This design was run with modified .lib files in place of the original ASAP7 PDK's. Gate delays, capacitances and power were changed (see the excerpt below), so these are not the results of the original ASAP7. The PDK's .lef, .gds and wire RC files are unchanged.

File: config.mk
export PLATFORM = asap7
export DESIGN_NAME = instr_encoder_loader
export DESIGN_NICKNAME = d
export VERILOG_FILES = /design/src/rtl/cpu_pkg.sv /design/src/rtl/instr_pack.sv /design/src/rtl/instr_encoder_loader.sv
export SDC_FILE = /design/constraint.sdc
export NUM_CORES = 1
export LEC_CHECK = 0
export BC_NLDM_LIB_FILES = /design/modified/asap7sc7p5t_AO_RVT_FF_nldm_211120.lib /design/modified/asap7sc7p5t_INVBUF_RVT_FF_nldm_220122.lib /design/modified/asap7sc7p5t_OA_RVT_FF_nldm_211120.lib /design/modified/asap7sc7p5t_SIMPLE_RVT_FF_nldm_211120.lib /design/modified/asap7sc7p5t_SEQ_RVT_FF_nldm_220123.lib
export BUFFER_PORTS_ARGS = -buffer_cell BUFx2_ASAP7_75t_R
export CAP_MARGIN = 20
export CORE_ASPECT_RATIO = 0.8
export CORE_UTILIZATION = 50
export CORNER = BC
export CTS_CLUSTER_DIAMETER = 40
export CTS_CLUSTER_SIZE = 12
export DETAILED_ROUTE_END_ITERATION = 10
export PLACE_DENSITY = 0.82
export SLEW_MARGIN = 20
export SYNTH_ARGS = -nofsm -noshare
export SYNTH_HDL_FRONTEND = slang
export SYNTH_SLANG_ARGS = --single-unit
File: constraint.sdc
# times in ps, capacitances in fF
create_clock -name clk -period 210 [get_ports clk]
set_clock_uncertainty 5 [all_clocks]
set_input_delay 21 -clock clk [delete_from_list [all_inputs] [get_ports clk]]
set_output_delay 21 -clock clk [all_outputs]
set_load 1 [all_outputs]
File: src/rtl/cpu_pkg.sv
// Shared definitions for the MIPS field encoder/loader and related benches.
//   FMT_*    : instruction format codes carried on the fmt bus
//   *_LSB/MSB: bit positions of the fixed instruction fields
//   state_t  : loader sequencing states
package cpu_pkg;

  localparam logic [1:0] FMT_R   = 2'd0;
  localparam logic [1:0] FMT_I   = 2'd1;
  localparam logic [1:0] FMT_J   = 2'd2;
  localparam logic [1:0] FMT_BAD = 2'd3;

  localparam int OP_MSB = 31;
  localparam int RS_LSB = 21;
  localparam int RT_LSB = 16;
  localparam int RD_LSB = 11;
  localparam int SH_LSB = 6;

  typedef enum logic [1:0] {
    ST_IDLE = 2'd0,
    ST_LOAD = 2'd1,
    ST_DONE = 2'd2
  } state_t;

endpackage

File: src/rtl/instr_pack.sv
// Combinational packer: decoded MIPS fields + format -> 32-bit instruction word.
//   fmt                  : 0=R, 1=I, 2=J, 3=illegal
//   opcode..jaddress     : decoded fields; those unused by fmt are ignored
//   word                 : packed instruction (0 / NOP for illegal fmt)
//   bad                  : high when fmt is illegal
module instr_pack (
  input  logic [1:0]  fmt,
  input  logic [5:0]  opcode,
  input  logic [4:0]  rs,
  input  logic [4:0]  rt,
  input  logic [4:0]  rd,
  input  logic [4:0]  shamt,
  input  logic [5:0]  funct,
  input  logic [15:0] imm,
  input  logic [25:0] jaddress,
  output logic [31:0] word,
  output logic        bad
);
  import cpu_pkg::*;

  always_comb begin
    word = '0;
    bad  = 1'b0;
    case (fmt)
      FMT_R: begin
        word[OP_MSB -: 6] = opcode;
        word[RS_LSB +: 5] = rs;
        word[RT_LSB +: 5] = rt;
        word[RD_LSB +: 5] = rd;
        word[SH_LSB +: 5] = shamt;
        word[5:0]         = funct;
      end
      FMT_I: begin
        word[OP_MSB -: 6] = opcode;
        word[RS_LSB +: 5] = rs;
        word[RT_LSB +: 5] = rt;
        word[15:0]        = imm;
      end
      FMT_J: begin
        word[OP_MSB -: 6] = opcode;
        word[25:0]        = jaddress;
      end
      default: bad = 1'b1;  // illegal format loads a NOP
    endcase
  end

endmodule

File: src/rtl/instr_encoder_loader.sv
// Program loader: packs decoded field bundles into instruction words and
// writes them sequentially into instruction memory.
//   clk, rst_n           : clock, async active-low reset
//   start                : open a load session (IDLE or DONE only)
//   in_valid/in_ready    : field bundle handshake; last marks final bundle
//   fmt..jaddress        : decoded instruction fields
//   imem_we/addr/wdata   : registered memory write port, one cycle after accept
//   busy, done           : session status
//   count                : words written this session (saturates at 2^ADDR_W)
//   bad_fmt, overflow    : sticky session error flags
//
// state   | meaning
// --------+-----------------------------------------------
// IDLE    | after reset, waiting for start
// LOAD    | accepting bundles and writing words
// DONE    | program loaded (last seen or memory overflow)
module instr_encoder_loader #(
  parameter int ADDR_W    = 8,
  parameter int BASE_ADDR = 0
) (
  input  logic              clk,
  input  logic              rst_n,
  input  logic              start,
  input  logic              in_valid,
  output logic              in_ready,
  input  logic [1:0]        fmt,
  input  logic [5:0]        opcode,
  input  logic [4:0]        rs,
  input  logic [4:0]        rt,
  input  logic [4:0]        rd,
  input  logic [4:0]        shamt,
  input  logic [5:0]        funct,
  input  logic [15:0]       imm,
  input  logic [25:0]       jaddress,
  input  logic              last,
  output logic              imem_we,
  output logic [ADDR_W-1:0] imem_addr,
  output logic [31:0]       imem_wdata,
  output logic              busy,
  output logic              done,
  output logic [ADDR_W:0]   count,
  output logic              bad_fmt,
  output logic              overflow
);
  import cpu_pkg::*;

  localparam logic [ADDR_W:0]   CAP  = {1'b1, {ADDR_W{1'b0}}};
  localparam logic [ADDR_W-1:0] BASE = ADDR_W'(BASE_ADDR);

  state_t      state, state_nxt;
  logic        accept;
  logic        restart;
  logic        over_hit;
  logic [31:0] pack_word;
  logic        pack_bad;

  instr_pack u_pack (
    .fmt      (fmt),
    .opcode   (opcode),
    .rs       (rs),
    .rt       (rt),
    .rd       (rd),
    .shamt    (shamt),
    .funct    (funct),
    .imm      (imm),
    .jaddress (jaddress),
    .word     (pack_word),
    .bad      (pack_bad)
  );

  assign accept   = in_valid && in_ready;
  assign restart  = start && (state == ST_IDLE || state == ST_DONE);
  assign over_hit = (state == ST_LOAD) && in_valid && (count == CAP);

  always_ff @(posedge clk or negedge rst_n) begin
    if (!rst_n) state <= ST_IDLE;
    else        state <= state_nxt;
  end

  always_comb begin
    state_nxt = state;
    case (state)
      ST_IDLE: if (start) state_nxt = ST_LOAD;
      ST_LOAD: if ((accept && last) || over_hit) state_nxt = ST_DONE;
      ST_DONE: if (start) state_nxt = ST_LOAD;
      default: state_nxt = ST_IDLE;
    endcase
  end

  // in_ready must not depend on in_valid to keep the handshake loop-free.
  always_comb begin
    busy     = (state == ST_LOAD);
    done     = (state == ST_DONE);
    in_ready = (state == ST_LOAD) && (count < CAP);
  end

  // Write port and session bookkeeping. The write is registered so the packed
  // word, its address and the strobe all appear together one cycle after accept.
  always_ff @(posedge clk or negedge rst_n) begin
    if (!rst_n) begin
      imem_we    <= 1'b0;
      imem_addr  <= BASE;
      imem_wdata <= '0;
      count      <= '0;
      bad_fmt    <= 1'b0;
      overflow   <= 1'b0;
    end else begin
      imem_we <= accept;
      if (accept) begin
        imem_wdata <= pack_word;
        imem_addr  <= BASE + count[ADDR_W-1:0];  // wraps modulo 2^ADDR_W
        count      <= count + 1'b1;
        if (pack_bad) bad_fmt <= 1'b1;
      end
      if (over_hit) overflow <= 1'b1;
      if (restart) begin
        count     <= '0;
        bad_fmt   <= 1'b0;
        overflow  <= 1'b0;
        imem_addr <= BASE;
      end
    end
  end

endmodule

File: asap7_excerpts/config.mk
# Some lines of asap7/config.mk
# The design's config.mk overrides what is set with ?=.
export DONT_USE_CELLS          = *x1p*_ASAP7* *xp*_ASAP7*
export DONT_USE_CELLS          += SDF* ICG*
export IO_PLACER_H             ?= M4
export IO_PLACER_V             ?= M5
export PLACE_DENSITY ?= 0.60
export MIN_ROUTING_LAYER       ?= M2
export MIN_CLK_ROUTING_LAYER   ?= M4
export MAX_ROUTING_LAYER       ?= M7
File: asap7_excerpts/tech.lef
# Some lines of asap7/lef/asap7_tech_1x_201209.lef
LAYER M1
  TYPE ROUTING ;
  DIRECTION VERTICAL ;
  PITCH 0.036 ;
  WIDTH 0.018 ;
END M1
LAYER M2
  TYPE ROUTING ;
  DIRECTION HORIZONTAL ;
  WIDTH 0.018 ;
  PITCH 0.045 0.036 ;
END M2
LAYER M3
  TYPE ROUTING ;
  DIRECTION VERTICAL ;
  PITCH 0.036 ;
  WIDTH 0.018 ;
END M3
LAYER M4
  TYPE ROUTING ;
  DIRECTION HORIZONTAL ;
  PITCH 0.048 ;
  WIDTH 0.024 ;
END M4
LAYER M5
  TYPE ROUTING ;
  DIRECTION VERTICAL ;
  PITCH 0.048 ;
  WIDTH 0.024 ;
END M5
LAYER M6
  TYPE ROUTING ;
  DIRECTION HORIZONTAL ;
  PITCH 0.064 ;
  WIDTH 0.032 ;
END M6
LAYER M7
  TYPE ROUTING ;
  DIRECTION VERTICAL ;
  PITCH 0.064 ;
  WIDTH 0.032 ;
  TYPE ROUTING ;
  DIRECTION VERTICAL ;
END M7
# Some lines of asap7/lef/asap7sc7p5t_28_R_1x_220121a.lef
SITE asap7sc7p5t
  CLASS CORE ;
  SIZE 0.054 BY 0.270 ;
END asap7sc7p5t
File: asap7_excerpts/setRC.tcl
# Some lines of asap7/setRC.tcl
# kohm/um and fF/um, for estimates until the routed wires are extracted.
set_layer_rc -layer M2 -resistance 4.62311E-02 -capacitance 1.84542E-01
set_layer_rc -layer M3 -resistance 3.63251E-02 -capacitance 1.53955E-01
set_layer_rc -layer M4 -resistance 2.03083E-02 -capacitance 1.89434E-01
set_layer_rc -layer M5 -resistance 1.93005E-02 -capacitance 1.71593E-01
set_layer_rc -layer M6 -resistance 1.18619E-02 -capacitance 1.76146E-01
set_layer_rc -layer M7 -resistance 1.25311E-02 -capacitance 1.47030E-01
set_wire_rc -signal -resistance 3.23151E-02 -capacitance 1.73323E-01
set_wire_rc -clock -resistance 5.13971E-02 -capacitance 1.44549E-01
File: asap7_excerpts/modified/cells.lib
/* Modified .lib (not the original ASAP7 values) */
/* Excerpt of the modified library that the flow read. Cells: for some kinds of gate, the type with
   the most instances after synthesis (run 1). Some cells of the worst setup path after synthesis
   (run 1) are included. Some of that path's arcs have their delay table, with only the index points
   near the path's slews and loads. Further tables are examples, with their first few index points
   only. Units and nominal conditions, the same in each file, are given once. Other cells,
   attributes and tables are omitted. */
/* /design/modified/asap7sc7p5t_AO_RVT_FF_nldm_211120.lib (modified) */
library (asap7sc7p5t_AO_RVT_FF_nldm_211120) {
  delay_model : table_lookup;
  capacitive_load_unit (1,ff);
  leakage_power_unit : "1pW";
  time_unit : "1ps";
  voltage_unit : "1V";
  nom_voltage : 0.77;
  lu_table_template (delay_template_7x7_x1) {
    variable_1 : input_net_transition;
    variable_2 : total_output_net_capacitance;
  }
  power_lut_template (power_template_7x7_x1) {
    variable_1 : input_transition_time;
    variable_2 : total_output_net_capacitance;
  }
  cell (AO21x1_ASAP7_75t_R) {
    area : 0.08748;
    pin (Y) {
      direction : output;
      function : "(A1 * A2) + (B)";
      timing () {
        related_pin : "A2";
        timing_sense : positive_unate;
        timing_type : combinational;
        cell_rise (delay_template_7x7_x1) {
          index_1 ("10, 20, 40");
          index_2 ("0.72, 1.44");
          values ( \
            "10.7429, 12.5114", \
            "12.4358, 14.2476", \
            "14.5413, 16.3427" \
          );
        }
      }
    }
    pin (A1) {
      direction : input;
      capacitance : 0.644808;
      rise_capacitance : 0.644808;
      fall_capacitance : 0.636061;
    }
    pin (A2) {
      direction : input;
      capacitance : 0.65954;
      rise_capacitance : 0.65954;
      fall_capacitance : 0.659361;
    }
    pin (B) {
      direction : input;
      capacitance : 0.659842;
      rise_capacitance : 0.651891;
      fall_capacitance : 0.659842;
    }
  }
  cell (AO221x1_ASAP7_75t_R) {
    area : 0.1458;
    leakage_power () {
      value : 77.6341;
    }
    pin (Y) {
      direction : output;
      function : "(A1 * A2) + (B1 * B2) + (C)";
      internal_power () {
        related_pin : "C";
        when : "(!A1 * !A2 * !B1 * !B2)";
        rise_power (power_template_7x7_x1) {
          index_1 ("5, 10, 20");
          index_2 ("0.72, 1.44");
          values ( \
            "0.210584, 0.21902", \
            "0.204406, 0.212447", \
            "0.197973, 0.201564" \
          );
        }
      }
    }
    pin (A1) {
      direction : input;
      capacitance : 0.545374;
      rise_capacitance : 0.537555;
      fall_capacitance : 0.545374;
    }
    pin (A2) {
      direction : input;
      capacitance : 0.50982;
      rise_capacitance : 0.506863;
      fall_capacitance : 0.50982;
    }
    pin (B1) {
      direction : input;
      capacitance : 0.593252;
      rise_capacitance : 0.593238;
      fall_capacitance : 0.593252;
    }
    pin (B2) {
      direction : input;
      capacitance : 0.559089;
      rise_capacitance : 0.559089;
      fall_capacitance : 0.553811;
    }
    pin (C) {
      direction : input;
      capacitance : 0.555788;
      rise_capacitance : 0.547756;
      fall_capacitance : 0.555788;
    }
  }
}
/* /design/modified/asap7sc7p5t_INVBUF_RVT_FF_nldm_220122.lib (modified) */
library (asap7sc7p5t_INVBUF_RVT_FF_nldm_211120) {
  lu_table_template (delay_template_7x7_x1) {
    variable_1 : input_net_transition;
    variable_2 : total_output_net_capacitance;
  }
  cell (BUFx2_ASAP7_75t_R) {
    area : 0.0729;
    leakage_power () {
      value : 129.598;
    }
    pin (Y) {
      direction : output;
      function : "A";
      timing () {
        related_pin : "A";
        timing_sense : positive_unate;
        timing_type : combinational;
        cell_rise (delay_template_7x7_x1) {
          index_1 ("5, 10");
          index_2 ("5.76, 11.52");
          values ( \
            "15.9749, 22.4157", \
            "17.252, 23.6916" \
          );
        }
      }
    }
    pin (A) {
      direction : input;
      capacitance : 0.490486;
      rise_capacitance : 0.490486;
      fall_capacitance : 0.4902;
    }
  }
  cell (BUFx3_ASAP7_75t_R) {
    area : 0.08748;
    pin (Y) {
      direction : output;
      function : "A";
      timing () {
        related_pin : "A";
        timing_sense : positive_unate;
        timing_type : combinational;
        cell_rise (delay_template_7x7_x1) {
          index_1 ("5, 10, 20, 40");
          index_2 ("2.88, 5.76, 11.52, 23.04");
          values ( \
            "11.0147, 13.4199, 17.8311, 26.3656", \
            "12.2654, 14.6615, 19.0663, 27.6021", \
            "14.5208, 16.9274, 21.2966, 29.8351", \
            "17.5367, 19.9702, 24.416, 32.9167" \
          );
        }
      }
    }
    pin (A) {
      direction : input;
      capacitance : 0.589486;
      rise_capacitance : 0.589361;
      fall_capacitance : 0.589486;
    }
  }
  cell (BUFx6f_ASAP7_75t_R) {
    area : 0.1458;
    pin (Y) {
      direction : output;
      function : "A";
      timing () {
        related_pin : "A";
        timing_sense : positive_unate;
        timing_type : combinational;
        cell_rise (delay_template_7x7_x1) {
          index_1 ("5, 10");
          index_2 ("2.88, 5.76, 11.52, 23.04");
          values ( \
            "9.27907, 10.689, 13.1271, 17.6051", \
            "10.5868, 11.9896, 14.4066, 18.8827" \
          );
        }
      }
    }
    pin (A) {
      direction : input;
      capacitance : 1.13319;
      rise_capacitance : 1.13319;
      fall_capacitance : 1.13018;
    }
  }
  cell (INVx1_ASAP7_75t_R) {
    area : 0.04374;
    leakage_power () {
      value : 31.3116;
    }
    pin (Y) {
      direction : output;
      function : "!A";
      timing () {
        related_pin : "A";
        timing_sense : negative_unate;
        timing_type : combinational;
        cell_rise (delay_template_7x7_x1) {
          index_1 ("5, 10");
          index_2 ("0.72, 1.44");
          values ( \
            "5.40546, 7.46082", \
            "6.94372, 9.21103" \
          );
        }
      }
    }
    pin (A) {
      direction : input;
      capacitance : 0.738413;
      rise_capacitance : 0.738372;
      fall_capacitance : 0.738413;
    }
  }
}
/* /design/modified/asap7sc7p5t_OA_RVT_FF_nldm_211120.lib (modified) */
library (asap7sc7p5t_OA_RVT_FF_nldm_211120) {
  lu_table_template (delay_template_7x7_x1) {
    variable_1 : input_net_transition;
    variable_2 : total_output_net_capacitance;
  }
  power_lut_template (power_template_7x7_x1) {
    variable_1 : input_transition_time;
    variable_2 : total_output_net_capacitance;
  }
  cell (OA21x2_ASAP7_75t_R) {
    area : 0.10206;
    leakage_power () {
      value : 89.9787;
    }
    pin (Y) {
      direction : output;
      function : "(A1 * B) + (A2 * B)";
      timing () {
        related_pin : "A1";
        timing_sense : positive_unate;
        timing_type : combinational;
        cell_rise (delay_template_7x7_x1) {
          index_1 ("5, 10, 20");
          index_2 ("1.44, 2.88, 5.76");
          values ( \
            "15.7801, 18.3333, 22.7067", \
            "17.2546, 19.8084, 24.1784", \
            "20.0816, 22.6091, 26.9702" \
          );
        }
      }
      internal_power () {
        related_pin : "B";
        when : "(!A1 * A2)";
        rise_power (power_template_7x7_x1) {
          index_1 ("5, 10, 20");
          index_2 ("1.44, 2.88, 5.76");
          values ( \
            "0.223311, 0.233645, 0.245161", \
            "0.217243, 0.226891, 0.23902", \
            "0.212351, 0.219256, 0.223509" \
          );
        }
      }
    }
    pin (A1) {
      direction : input;
      capacitance : 0.667826;
      rise_capacitance : 0.65893;
      fall_capacitance : 0.667826;
    }
    pin (A2) {
      direction : input;
      capacitance : 0.700369;
      rise_capacitance : 0.700369;
      fall_capacitance : 0.700295;
    }
    pin (B) {
      direction : input;
      capacitance : 0.687227;
      rise_capacitance : 0.687227;
      fall_capacitance : 0.679592;
    }
  }
}
/* /design/modified/asap7sc7p5t_SIMPLE_RVT_FF_nldm_211120.lib (modified) */
library (asap7sc7p5t_SIMPLE_RVT_FF_nldm_250407) {
  lu_table_template (delay_template_7x7) {
    variable_1 : input_net_transition;
    variable_2 : total_output_net_capacitance;
  }
  cell (AND2x2_ASAP7_75t_R) {
    area : 0.08748;
    cell_leakage_power : 100.528;
    leakage_power () {
      value : 100.528;
    }
    pin (Y) {
      direction : output;
      function : "(A * B)";
      timing () {
        related_pin : "A";
        timing_sense : positive_unate;
        timing_type : combinational;
        cell_rise (delay_template_7x7) {
          index_1 ("5, 10, 20");
          index_2 ("1.44, 2.88, 5.76");
          values ( \
            "18.7645, 21.9776, 27.5201", \
            "20.017, 23.227, 28.7622", \
            "22.2523, 25.4793, 31.0309" \
          );
        }
      }
    }
    pin (A) {
      direction : input;
      capacitance : 0.458077;
      rise_capacitance : 0.458077;
      fall_capacitance : 0.448931;
    }
    pin (B) {
      direction : input;
      capacitance : 0.467379;
      rise_capacitance : 0.466673;
      fall_capacitance : 0.467379;
    }
  }
  cell (NAND2x1_ASAP7_75t_R) {
    area : 0.08748;
    cell_leakage_power : 75.9437;
    leakage_power () {
      value : 75.9437;
    }
    pin (Y) {
      direction : output;
      function : "(!A) + (!B)";
      timing () {
        related_pin : "A";
        timing_sense : negative_unate;
        timing_type : combinational;
        cell_rise (delay_template_7x7) {
          index_1 ("10, 20, 40");
          index_2 ("1.44, 2.88");
          values ( \
            "16.656, 22.3771", \
            "21.4487, 27.3954", \
            "28.576, 36.3244" \
          );
        }
      }
    }
    pin (A) {
      direction : input;
      capacitance : 0.906343;
      rise_capacitance : 0.906343;
      fall_capacitance : 0.87806;
    }
    pin (B) {
      direction : input;
      capacitance : 0.907662;
      rise_capacitance : 0.90631;
      fall_capacitance : 0.907662;
    }
  }
  cell (NOR2x1_ASAP7_75t_R) {
    area : 0.08748;
    cell_leakage_power : 60.0935;
    leakage_power () {
      value : 60.0935;
    }
    pin (Y) {
      direction : output;
      function : "(!A * !B)";
      timing () {
        related_pin : "A";
        timing_sense : negative_unate;
        timing_type : combinational;
        cell_rise (delay_template_7x7) {
          index_1 ("5, 10, 20");
          index_2 ("0.72, 1.44, 2.88");
          values ( \
            "6.45256, 8.24906, 11.7628", \
            "7.61158, 9.46542, 12.9967", \
            "9.10477, 11.3151, 15.2389" \
          );
        }
      }
    }
    pin (A) {
      direction : input;
      capacitance : 0.91513;
      rise_capacitance : 0.88431;
      fall_capacitance : 0.91513;
    }
    pin (B) {
      direction : input;
      capacitance : 0.92752;
      rise_capacitance : 0.92752;
      fall_capacitance : 0.925873;
    }
  }
  cell (OR3x1_ASAP7_75t_R) {
    area : 0.08748;
    cell_leakage_power : 122.315;
    leakage_power () {
      value : 122.315;
    }
    pin (Y) {
      direction : output;
      function : "(A) + (B) + (C)";
      timing () {
        related_pin : "C";
        timing_sense : positive_unate;
        timing_type : combinational;
        cell_rise (delay_template_7x7) {
          index_1 ("10, 20, 40, 80");
          index_2 ("0.72, 1.44, 2.88");
          values ( \
            "9.92904, 11.615, 14.767", \
            "11.7914, 13.501, 16.6706", \
            "14.2404, 15.9418, 19.103", \
            "17.2867, 19.0464, 22.225" \
          );
        }
      }
    }
    pin (A) {
      direction : input;
      capacitance : 0.679843;
      rise_capacitance : 0.679843;
      fall_capacitance : 0.678566;
    }
    pin (B) {
      direction : input;
      capacitance : 0.637714;
      rise_capacitance : 0.625518;
      fall_capacitance : 0.637714;
    }
    pin (C) {
      direction : input;
      capacitance : 0.672119;
      rise_capacitance : 0.65849;
      fall_capacitance : 0.672119;
    }
  }
  cell (TIEHIx1_ASAP7_75t_R) {
    area : 0.04374;
    cell_leakage_power : 0.856198;
    leakage_power () {
      value : 0.856198;
    }
    pin (H) {
      direction : output;
      function : "1";
    }
  }
}
/* /design/modified/asap7sc7p5t_SEQ_RVT_FF_nldm_220123.lib (modified) */
library (asap7sc7p5t_SEQ_RVT_FF_nldm_220123) {
  lu_table_template (delay_template_7x7) {
    variable_1 : input_net_transition;
    variable_2 : total_output_net_capacitance;
  }
  power_lut_template (passive_power_template_7x1) {
    variable_1 : input_transition_time;
  }
  cell (DFFASRHQNx1_ASAP7_75t_R) {
    area : 0.37908;
    leakage_power () {
      value : 144.91;
    }
    pin (QN) {
      direction : output;
      function : "IQN";
      timing () {
        related_pin : "CLK";
        timing_sense : non_unate;
        timing_type : rising_edge;
        cell_fall (delay_template_7x7) {
          index_1 ("5, 10, 20");
          index_2 ("2.88, 5.76");
          values ( \
            "49.562, 59.7733", \
            "51.1922, 61.4004", \
            "54.165, 64.3738" \
          );
        }
      }
    }
    pin (CLK) {
      direction : input;
      capacitance : 0.503152;
      rise_capacitance : 0.503152;
      fall_capacitance : 0.502958;
      internal_power () {
        when : "(!D * !RESETN * !SETN * !QN)";
        rise_power (passive_power_template_7x1) {
          index_1 ("5, 10");
          values ( \
            "0.50175, 0.49449" \
          );
        }
      }
    }
    pin (D) {
      direction : input;
      capacitance : 0.623429;
      rise_capacitance : 0.623429;
      fall_capacitance : 0.620511;
    }
    pin (RESETN) {
      direction : input;
      capacitance : 0.802909;
      rise_capacitance : 0.802909;
      fall_capacitance : 0.800303;
    }
    pin (SETN) {
      direction : input;
      capacitance : 1.16446;
      rise_capacitance : 1.16211;
      fall_capacitance : 1.16446;
    }
    ff (IQN,IQNN) {
      clear : "!SETN";
      clocked_on : "CLK";
      next_state : "!D";
      preset : "!RESETN";
    }
  }
}
Results with the modified .lib:
Word-level counts from Yosys, hierarchy flattened
Index checks and enable logic that the tools add are counted.
{"block": "word_totals", "inputBits": 81, "reg_bits": 54, "elab_cells": 46}
{"block": "classes", "n_addsub": 1, "n_reduce_logical": 16, "n_eq_ne": 8, "muxes": 13, "order_cmp": 1}
{"operator": "$pmux 32 s3", "n": 1}
{"operator": "$mux 9", "n": 2}
{"operator": "$mux 8", "n": 2}
{"operator": "$add 9x1->9 const B", "n": 1}
{"operator": "$eq 9x9->1 const B", "n": 1}
{"operator": "$lt 9x9->1 const B", "n": 1}
{"operator": "$logic_and 1x1->1", "n": 6}
{"operator": "$ne 2x1->1 const B", "n": 3}
{"operator": "$mux 1", "n": 5}
{"operator": "$eq 2x1->1 const B", "n": 2}
{"operator": "$eq 2x2->1 const B", "n": 2}
{"operator": "$logic_not 2->1", "n": 2}
{"operator": "$mux 2", "n": 2}
{"operator": "$pmux 2 s2", "n": 1}
{"operator": "$reduce_and 2->1", "n": 2}
{"operator": "$reduce_bool 2->1", "n": 2}
{"operator": "$reduce_or 3->1", "n": 1}
{"operator": "$logic_or 1x1->1", "n": 2}
{"operator": "$reduce_or 2->1", "n": 1}

Depth between registers and ports, before layout
Gate-level depths: netlist (run 1).
{"block": "logic_depth", "word_depth": 7, "depth_mapped": 7}

Cells and area by module
A second synthesis (run 1) with hierarchy kept.
{"block": "unflattened", "hier_cells": 331, "hier_area_um2": 45.562}
{"mod": "instr_encoder_loader", "cells_per_inst": 255, "area_each_um2": 36.610, "n_inst": 1}
{"mod": "instr_pack", "cells_per_inst": 76, "area_each_um2": 8.952, "n_inst": 1}

Worst setup path after synthesis (run 1)
OpenSTA, ideal clock, no wires.
{"block": "synth_path", "path_kind": "register -> register", "from": "register state[1]", "to": "register imem_wdata[29]", "t_required_ps": 189.5, "setup_ps": 15.5, "slack_ps": 39.1, "n_path_buf": 3, "stages_incl_launch_ff": 7, "t_arrival_ps": 150.4, "period_less_slack_ps": 170.9, "path_cell_list": "DFFASRHQNx1 -> NAND2x1 -> OR3x1 -> BUFx6f -> BUFx2 -> BUFx3 -> AO21x1"}
{"block": "synth_via", "elab_chain_len": 3}
{"element": "from (decl)", "line": "instr_encoder_loader.sv:50", "source": "state_t state, state_nxt;"}
{"element": "from (signal assigned)", "line": "instr_encoder_loader.sv:77", "source": "else state <= state_nxt;"}
{"element": "$eq 2x1->1", "line": "instr_encoder_loader.sv:94", "source": "in_ready = (state == ST_LOAD) && (count < CAP);"}
{"element": "$logic_and 1x1->1", "line": "instr_encoder_loader.sv:94"}
{"element": "$logic_and 1x1->1", "line": "instr_encoder_loader.sv:71", "source": "assign accept = in_valid && in_ready;"}
{"element": "to (signal assigned)", "line": "instr_encoder_loader.sv:110", "source": "imem_wdata <= pack_word;"}
{"element": "to (decl)", "line": "instr_encoder_loader.sv:38", "source": "output logic [31:0] imem_wdata,"}
No other way between the ends.
A chain may end at the register's enable or synchronous reset.

Worst setup path in the final report (run 1)
{"block": "layout_path", "from": "register state[1]", "to": "register imem_wdata[22]"}
Same word-level chain as after synthesis.

Use of the excerpt's cells after synthesis (run 1)
{"cell": "INVx1", "n": 55, "total_area_um2": 2.406}
{"cell": "DFFASRHQNx1", "n": 54, "total_area_um2": 20.470}
{"cell": "OA21x2", "n": 28, "total_area_um2": 2.858}
{"cell": "AO221x1", "n": 27, "total_area_um2": 3.937}
{"cell": "AO21x1", "n": 27, "total_area_um2": 2.362}
{"cell": "AND2x2", "n": 23, "total_area_um2": 2.012}
{"cell": "BUFx2", "n": 11, "total_area_um2": 0.802}
{"cell": "OR3x1", "n": 10, "total_area_um2": 0.875}
{"cell": "BUFx6f", "n": 6, "total_area_um2": 0.875}
{"cell": "NAND2x1", "n": 6, "total_area_um2": 0.525}
{"cell": "BUFx3", "n": 4, "total_area_um2": 0.350}
{"cell": "NOR2x1", "n": 2, "total_area_um2": 0.175}
{"cell": "TIEHIx1", "n": 1, "total_area_um2": 0.044}
{"cell": "other types (16)", "n": 44, "total_area_um2": 4.593}
{"cell": "total", "n": 298, "total_area_um2": 42.282}

Slew, load and delay along the worst setup path after synthesis (run 1)
OpenSTA, ideal clock, no wires.
{"block": "synth_launch", "path_kind": "register -> register", "launch_clock_arrival_ps": 0.0}
{"cell": "DFFASRHQNx1", "arc": "CLK->QN", "edges": "rise->fall", "in_slew_ps": 0.0, "output_load_fF": 3.05, "cell_delay_ps": 48.5}
{"cell": "NAND2x1", "arc": "A->Y", "edges": "fall->rise", "in_slew_ps": 29.3, "output_load_fF": 1.81, "cell_delay_ps": 26.5}
{"cell": "OR3x1", "arc": "C->Y", "edges": "rise->rise", "in_slew_ps": 30.3, "output_load_fF": 1.13, "cell_delay_ps": 14.0}
{"cell": "BUFx6f", "arc": "A->Y", "edges": "rise->rise", "in_slew_ps": 7.8, "output_load_fF": 7.70, "cell_delay_ps": 12.2}
{"cell": "BUFx2", "arc": "A->Y", "edges": "rise->rise", "in_slew_ps": 9.2, "output_load_fF": 6.06, "cell_delay_ps": 17.4}
{"cell": "BUFx3", "arc": "A->Y", "edges": "rise->rise", "in_slew_ps": 17.3, "output_load_fF": 10.13, "cell_delay_ps": 19.6}
{"cell": "AO21x1", "arc": "A2->Y", "edges": "rise->rise", "in_slew_ps": 19.4, "output_load_fF": 0.62, "cell_delay_ps": 12.1}
{"block": "synth_path_end", "t_arrival_ps": 150.4, "t_required_ps": 189.5, "slack_ps": 39.1}

Results with the modified .lib:
==> flow_metrics.py, run 1 <==
metrics = {
    "power_and_ir_drop": {
        "seqPwrFrac_pct": 43.4,
        "switching_share_pct": 27.64,
        "p_per_area_nw_per_um2": 34050,
        "p_leak_uw": 0.03279,
        "p_switching_uw": 560.1,
        "pwr-share-clk_pct": 9.5,
        "comb_power_share_pct": 47.1,
        "ir_worst_vdd_mv": 12.25,
        "cellInternalPower_uw": 1466,
        "power_uw": 2027,
    },
    "global_route": {
        "track_usage_pct": 10.12,
        "grt_overflow": 0,
        "grt_pass1_vias": 3581,
        "grt_max_degree": 45,
        "grt_pass1_wl_microns": 1642,
    },
    "cells_and_area": {
        "drive_above_1_share_pct": 49.35,
        "seq_area_sq_um": 20.47,
        "nets": 615,
        "area.growth.synth_to_final_pct": 40.76,
        "mostFrequentLayoutCell": "BUFx2",
        "n_antenna_cell": 0,
        "fillers": 447,
        "mostFrequentLayoutCells": "189 x BUFx2, 55 x INVx1, 54 x DFFASRHQNx1, 54 x TIEHIx1, 28 x OA21x2",
        "multiInputGateArea_sq_um": 17.12,
    },
    "floorplanning": {
        "die_area_sq_um": 125.6,
        "coreArea_sq_um": 82.67,
        "start_util_pct": 51.15,
        "die_x_microns": 12.28,
        "rows": 30,
        "die_h_microns": 10.23,
        "pin_count": 136,
    },
    "route": {
        "first_pass_iters": 4,
        "wl_m2_microns": 340,
        "drc": 0,
        "antenna_violating_nets_post_route": 0,
        "drt_wl_total_microns": 1054,
        "wl_per_cell_microns": 1.771,
        "m3_length_microns": 484,
        "first_iter_violations": 115,
        "wl_m4_microns": 161,
        "num_vias": 3835,
        "via_per_inst": 6.445,
    },
    "synth": {
        "syn-cell-area_sq_um": 42.28,
        "synth.avg_cell_area_sq_um": 0.1419,
        "ys_ff_latch": 54,
        "yosysSeqAreaShare_pct": 48.41,
        "synth_cell_types": 29,
        "synth_cells": 298,
        "ys_warn_count": 1,
        "synth_top_area_share_pct": 48.41,
        "synth_top_cell_by_area": "DFFASRHQNx1",
        "synth.area.top_cells": "DFFASRHQNx1 48%, AO221x1 9.3%, OA21x2 6.8%",
    },
    "critical_path": {
        "crit_type": "reg -> reg",
        "cp_slowest_cell": "DFFASRHQNx1",
        "cp.required_ps": 227,
        "cp_max_fo": 44,
        "cp_slowest_stage_delay_ps": 50,
        "end_kind": "flip-flop",
        "crit_chain": "NAND2x1, OR3x1, BUFx4, AO221x1, BUFx2, OA21x2",
        "crit_arrival_ps": 219,
        "cp-start-kind": "flip-flop",
    },
    "placement": {
        "gp_congestion": 0.5464,
        "port_buffers": 135,
        "dp_hpwl_microns": 754.2,
    },
    "sta": {
        "hold_viol": 0,
        "relSlewSlack_pct": 65.19,
        "post-route-min-period_ps": 202.0,
        "period_share_pct": 96.18,
        "fmax_mhz": 4951,
        "tns_ps": 0,
        "setup_viol": 0,
        "worst_slew_pin_slew_ps": 111.4,
        "slew_violations": 0,
        "rsz0062_at_grt": "false",
    },
    "worst_hold_path": {
        "hp-class": "in -> async",
    },
    "clock_network": {
        "clk_pin_slew_ps": 30,
        "cts_tree": "done",
        "insertion_delay_ps": 35,
        "root_buffer": "BUFx2",
        "clkSinkCount": 54,
        "numCtsBuffers": 5,
        "htreeDepth": 2,
        "cts.path.max_buffers": 2,
    },
    "run": {
        "maxCapViolations": 0,
    },
    "outcome": {
        "status": "complete, no violations",
    },
}
==> sequential cells by signal (all words and copies together) (netlist names) <==
name,cells
imem_wdata,32
count,9
imem_addr,8
state,2
bad_fmt,1
imem_we,1
overflow,1
==> cell families (layout without fill, tap and decap cells) <==
| family | after synthesis | count (layout) | synth area share [%] |
|---|---|---|---|
| other | 1 | 54 | 0.1034 |
| and+or+nand+nor | 68 | 68 | 14.83 |
| AOI/OAI and AO/OA | 96 | 96 | 25.66 |
| buffers and inverters | 79 | 263 | 11.00 |
| DFF | 54 | 54 | 48.41 |
==> cell usage after synthesis <==
master       instances
AND2x2              23
AND3x1              13
AND3x2               1
AND4x1               1
AND5x1               2
AO21x1              27
AO221x1             27
AO32x1               1
AOI211x1             1
AOI21x1              1
BUFx2               11
BUFx3                4
BUFx6f               6
DFFASRHQNx1         54
INVx1               55
INVx2                1
INVx3                1
INVx4                1
NAND2x1              6
NAND2x2              1
NOR2x1               2
NOR3x1               1
OA21x2              28
OAI21x1             11
OR2x2                3
OR3x1               10
OR4x1                3
OR5x1                2
TIEHIx1              1
==> what timing repair did <==
item	4_1_cts	5_1_grt
endpoints found under the hold margin	72	0
setup endpoints to repair	0	9
hold buffers	49	0
setup buffers	0	1
gates resized for setup	0	1
==> cell type report <==
class | instances | area share, %
flip-flops and latches | 54 | 34.39
multi-input cells | 164 | 28.76
repair buffers | 197 | 24.47
inverters | 58 | 4.410
tie cells | 54 | 3.969
well taps | 60 | 2.940
clock buffers | 6 | 0.7839
clock inverters | 2 | 0.2695
==> worst max-delay path: cells and delay by family (launching register included) <==
family	cells	cell delay (ps)
compound gates	2	34
buf+inv	2	47
flops	1	50
simple gates	2	44
==> power by group through the flow <==
stage	Combinational, uW	Clock, uW	Sequential (uW)
6_report	954	193	880
5_1_grt	989	204	885
4_1_cts	953	194	880
3_5_place_dp	904	0	898
3_3_place_gp	897	0	897
2_1_floorplan	631	0	893
==> through the flow <==
stage          cells  utilization [%]  setup WS (ps)  hold WS, ps  area [sq um]
2_1_floorplan    351                -          39.13       -1.918         44.60
3_3_place_gp     537            66.79          22.81        28.87         55.21
3_5_place_dp     537            66.79          20.23        28.92         55.21
4_1_cts          594            71.87          12.11        3.594         59.41
5_1_grt          595            71.99          5.465        2.498         59.52
6_report         595            71.99          8.013        1.610         59.52
==> routing by layer <==
| metal | share of wire, % | vias up | GRT usage (%) |
|---|---|---|---|
| M7 | 0 | - | 0 |
| M6 | 0 | 0 | 0 |
| M5 | 6.4 | 0 | 4.570 |
| M4 | 15 | 78 | 4.566 |
| M3 | 46 | 335 | 19.52 |
| M2 | 32 | 1993 | 21.22 |
| M1 | - | 1429 | - |
==> worst paths after layout <==
check / from / to / slack (ps) / depth (start not counted)
hold reg to reg: overflow / overflow / 35 / 1
hold / removal: rst_n / imem_wdata[28] / 2 / 3
max in group asynchronous: rst_n / state[0] / 146 / 4
setup reg to reg: state[1] / imem_wdata[22] / 8 / 6
min in group clk: start / count[6] / 4 / 4
setup / recovery: state[1] / imem_wdata[22] / 8 / 6
Note: power is estimated with default switching activity, not from simulation.
==> run 2, diff against run 1 <==
--- a/config.mk
+++ b/config.mk
@@ -15,6 +15,7 @@
 export CTS_CLUSTER_SIZE = 12
 export DETAILED_ROUTE_END_ITERATION = 10
 export PLACE_DENSITY = 0.82
+export RECOVER_POWER = 50
 export SLEW_MARGIN = 20
 export SYNTH_ARGS = -nofsm -noshare
 export SYNTH_HDL_FRONTEND = slang
Results with the modified .lib:
==> run 2 against run 1 <==
Sequential cell count stayed put. Worst hold slack better by 0.23 ps. Global-route usage stayed put. Non-clock buffer count stayed put. Combinational power hardly changed. Via count is 0.10% lower. Sequential share of layout area hardly changed. Die area stayed put. Wire length stayed put. Critical path depth stayed put. Fmax stayed put. Cell area hardly changed. Critical endpoint unchanged. Largest cell class unchanged.
==> flow_metrics.py, run 2 (synthesized netlist as in run 1, its figures left out) <==
metrics = {
    "floorplanning": {
        "die_x_microns": 12.28,
        "pin_count": 136,
        "die_h_microns": 10.23,
        "die_area_sq_um": 125.6,
        "rows": 30,
        "coreArea_sq_um": 82.67,
        "start_util_pct": 51.15,
    },
    "clock_network": {
        "clkSinkCount": 54,
        "clk_pin_slew_ps": 30,
        "cts_tree": "done",
        "numCtsBuffers": 5,
        "htreeDepth": 2,
        "insertion_delay_ps": 35,
        "cts.path.max_buffers": 2,
        "root_buffer": "BUFx2",
    },
    "power_and_ir_drop": {
        "pwr-share-clk_pct": 9.5,
        "comb_power_share_pct": 47.1,
        "seqPwrFrac_pct": 43.5,
        "switching_share_pct": 27.63,
        "cellInternalPower_uw": 1466,
        "p_per_area_nw_per_um2": 34050,
        "ir_worst_vdd_mv": 12.25,
        "power_uw": 2026,
        "p_switching_uw": 559.7,
        "p_leak_uw": 0.03276,
    },
    "sta": {
        "slew_violations": 0,
        "tns_ps": 0,
        "period_share_pct": 96.18,
        "setup_viol": 0,
        "worst_slew_pin_slew_ps": 110.0,
        "fmax_mhz": 4951,
        "rsz0062_at_grt": "false",
        "post-route-min-period_ps": 202.0,
        "hold_viol": 0,
        "relSlewSlack_pct": 65.62,
        "holdWs_ps": 1.842,
    },
    "cells_and_area": {
        "n_antenna_cell": 0,
        "regMostFlops": "imem_wdata",
        "largest_reg_flops": 32,
        "nets": 615,
        "area.growth.synth_to_final_pct": 40.72,
        "fillers": 448,
        "mostFrequentLayoutCell": "BUFx2",
        "reg.largest.list": "imem_wdata x32, count x9, imem_addr x8",
        "mostFrequentLayoutCells": "190 x BUFx2, 55 x INVx1, 54 x DFFASRHQNx1, 54 x TIEHIx1, 28 x OA21x2",
        "drive_above_1_share_pct": 49.35,
    },
    "route": {
        "drc": 0,
        "drt_wl_total_microns": 1054,
        "via_per_inst": 6.439,
        "first_pass_iters": 4,
        "antenna_violating_nets_post_route": 0,
        "num_vias": 3831,
        "first_iter_violations": 115,
        "wl_m2_microns": 340,
        "wl_per_cell_microns": 1.771,
        "m3_length_microns": 484,
        "wl_m4_microns": 161,
    },
    "critical_path": {
        "crit_arrival_ps": 219,
        "end_kind": "flip-flop",
        "cp-start-kind": "flip-flop",
        "cp_max_fo": 44,
        "crit_type": "reg -> reg",
        "rr_startpoint": "state[1]",
        "rrSetupSlack_ps": 8,
        "cp.required_ps": 227,
        "r2r-end": "imem_wdata[22]",
        "r2r_cells": 6,
    },
    "placement": {
        "dp_hpwl_microns": 754.2,
        "gp_congestion": 0.5464,
        "port_buffers": 135,
    },
    "global_route": {
        "grt_pass1_vias": 3581,
        "grt_pass1_wl_microns": 1642,
        "grt_overflow": 0,
        "grt_max_degree": 45,
        "track_usage_pct": 10.12,
    },
    "run": {
        "maxCapViolations": 0,
    },
    "outcome": {
        "status": "complete, no violations",
    },
    "worst_hold_path": {
        "hp-class": "in -> async",
    },
}
[run 2: cell types whose count changed in the layout (fill, tap and decap cells not counted)]
cell   change
BUFx2      +1
BUFx3      -1
[run 2: power groups by stage]
stage	Combinational [uW]	Clock [uW]	Sequential, uW
3_3_place_gp	897	0	897
3_5_place_dp	904	0	898
6_report	953	192	880
4_1_cts	953	194	880
5_1_grt	989	204	885
2_1_floorplan	631	0	893
[run 2: layout make-up]
class | instances | area [sq um] | area share (%)
well taps | 60 | 1.750 | 2.940
repair buffers | 197 | 14.55 | 24.45
multi-input cells | 164 | 17.12 | 28.77
inverters | 58 | 2.624 | 4.411
flip-flops and latches | 54 | 20.47 | 34.40
tie cells | 54 | 2.362 | 3.970
clock inverters | 2 | 0.1604 | 0.2695
clock buffers | 6 | 0.4666 | 0.7841
[run 2: what timing repair did]
action	in CTS	in global routing
endpoints found under the setup margin	0	9
resized for setup	0	1
hold buffers	49	0
hold endpoints to repair	72	0
setup buffers	0	1
[run 2: worst max-delay path by stage]
stage | startpoint | endpoint | slack, ps | cells after the start
final | state[1] | imem_wdata[22] | 8 | 6
after global routing | state[1] | imem_wdata[19] | 5 | 6
after CTS | count[8] | imem_wdata[25] | 12 | 6
after detailed placement | count[8] | count[0] | 20 | 5
after global placement | state[1] | count[0] | 23 | 5
after floorplan | state[1] | imem_wdata[29] | 39 | 6
[run 2: metrics by stage]
step,instance area (sq um),util [%],setup slack [ps],std cells
floorplan,44.60,-,39.13,351
global placement,55.21,66.79,22.81,537
detailed placement,55.21,66.79,20.23,537
CTS,59.41,71.87,12.11,594
global route,59.50,71.98,5.465,595
finish,59.50,71.98,8.013,595
[run 2: worst max-delay path, stage by stage (launching register included)]
cell	delay [ps]
DFFASRHQNx1	50
NAND2x1	25
OR3x1	19
BUFx4	36
AO221x1	19
BUFx2	10
OA21x2	16
[run 2: layer usage]
| metal | vias to the layer above | GRT usage (%) | part of all wire [%] |
|---|---|---|---|
| M7 | - | 0 | 0 |
| M6 | 0 | 0 | 0 |
| M5 | 0 | 4.570 | 6.4 |
| M4 | 78 | 4.566 | 15 |
| M3 | 335 | 19.52 | 46 |
| M2 | 1989 | 21.22 | 32 |
| M1 | 1429 | - | - |
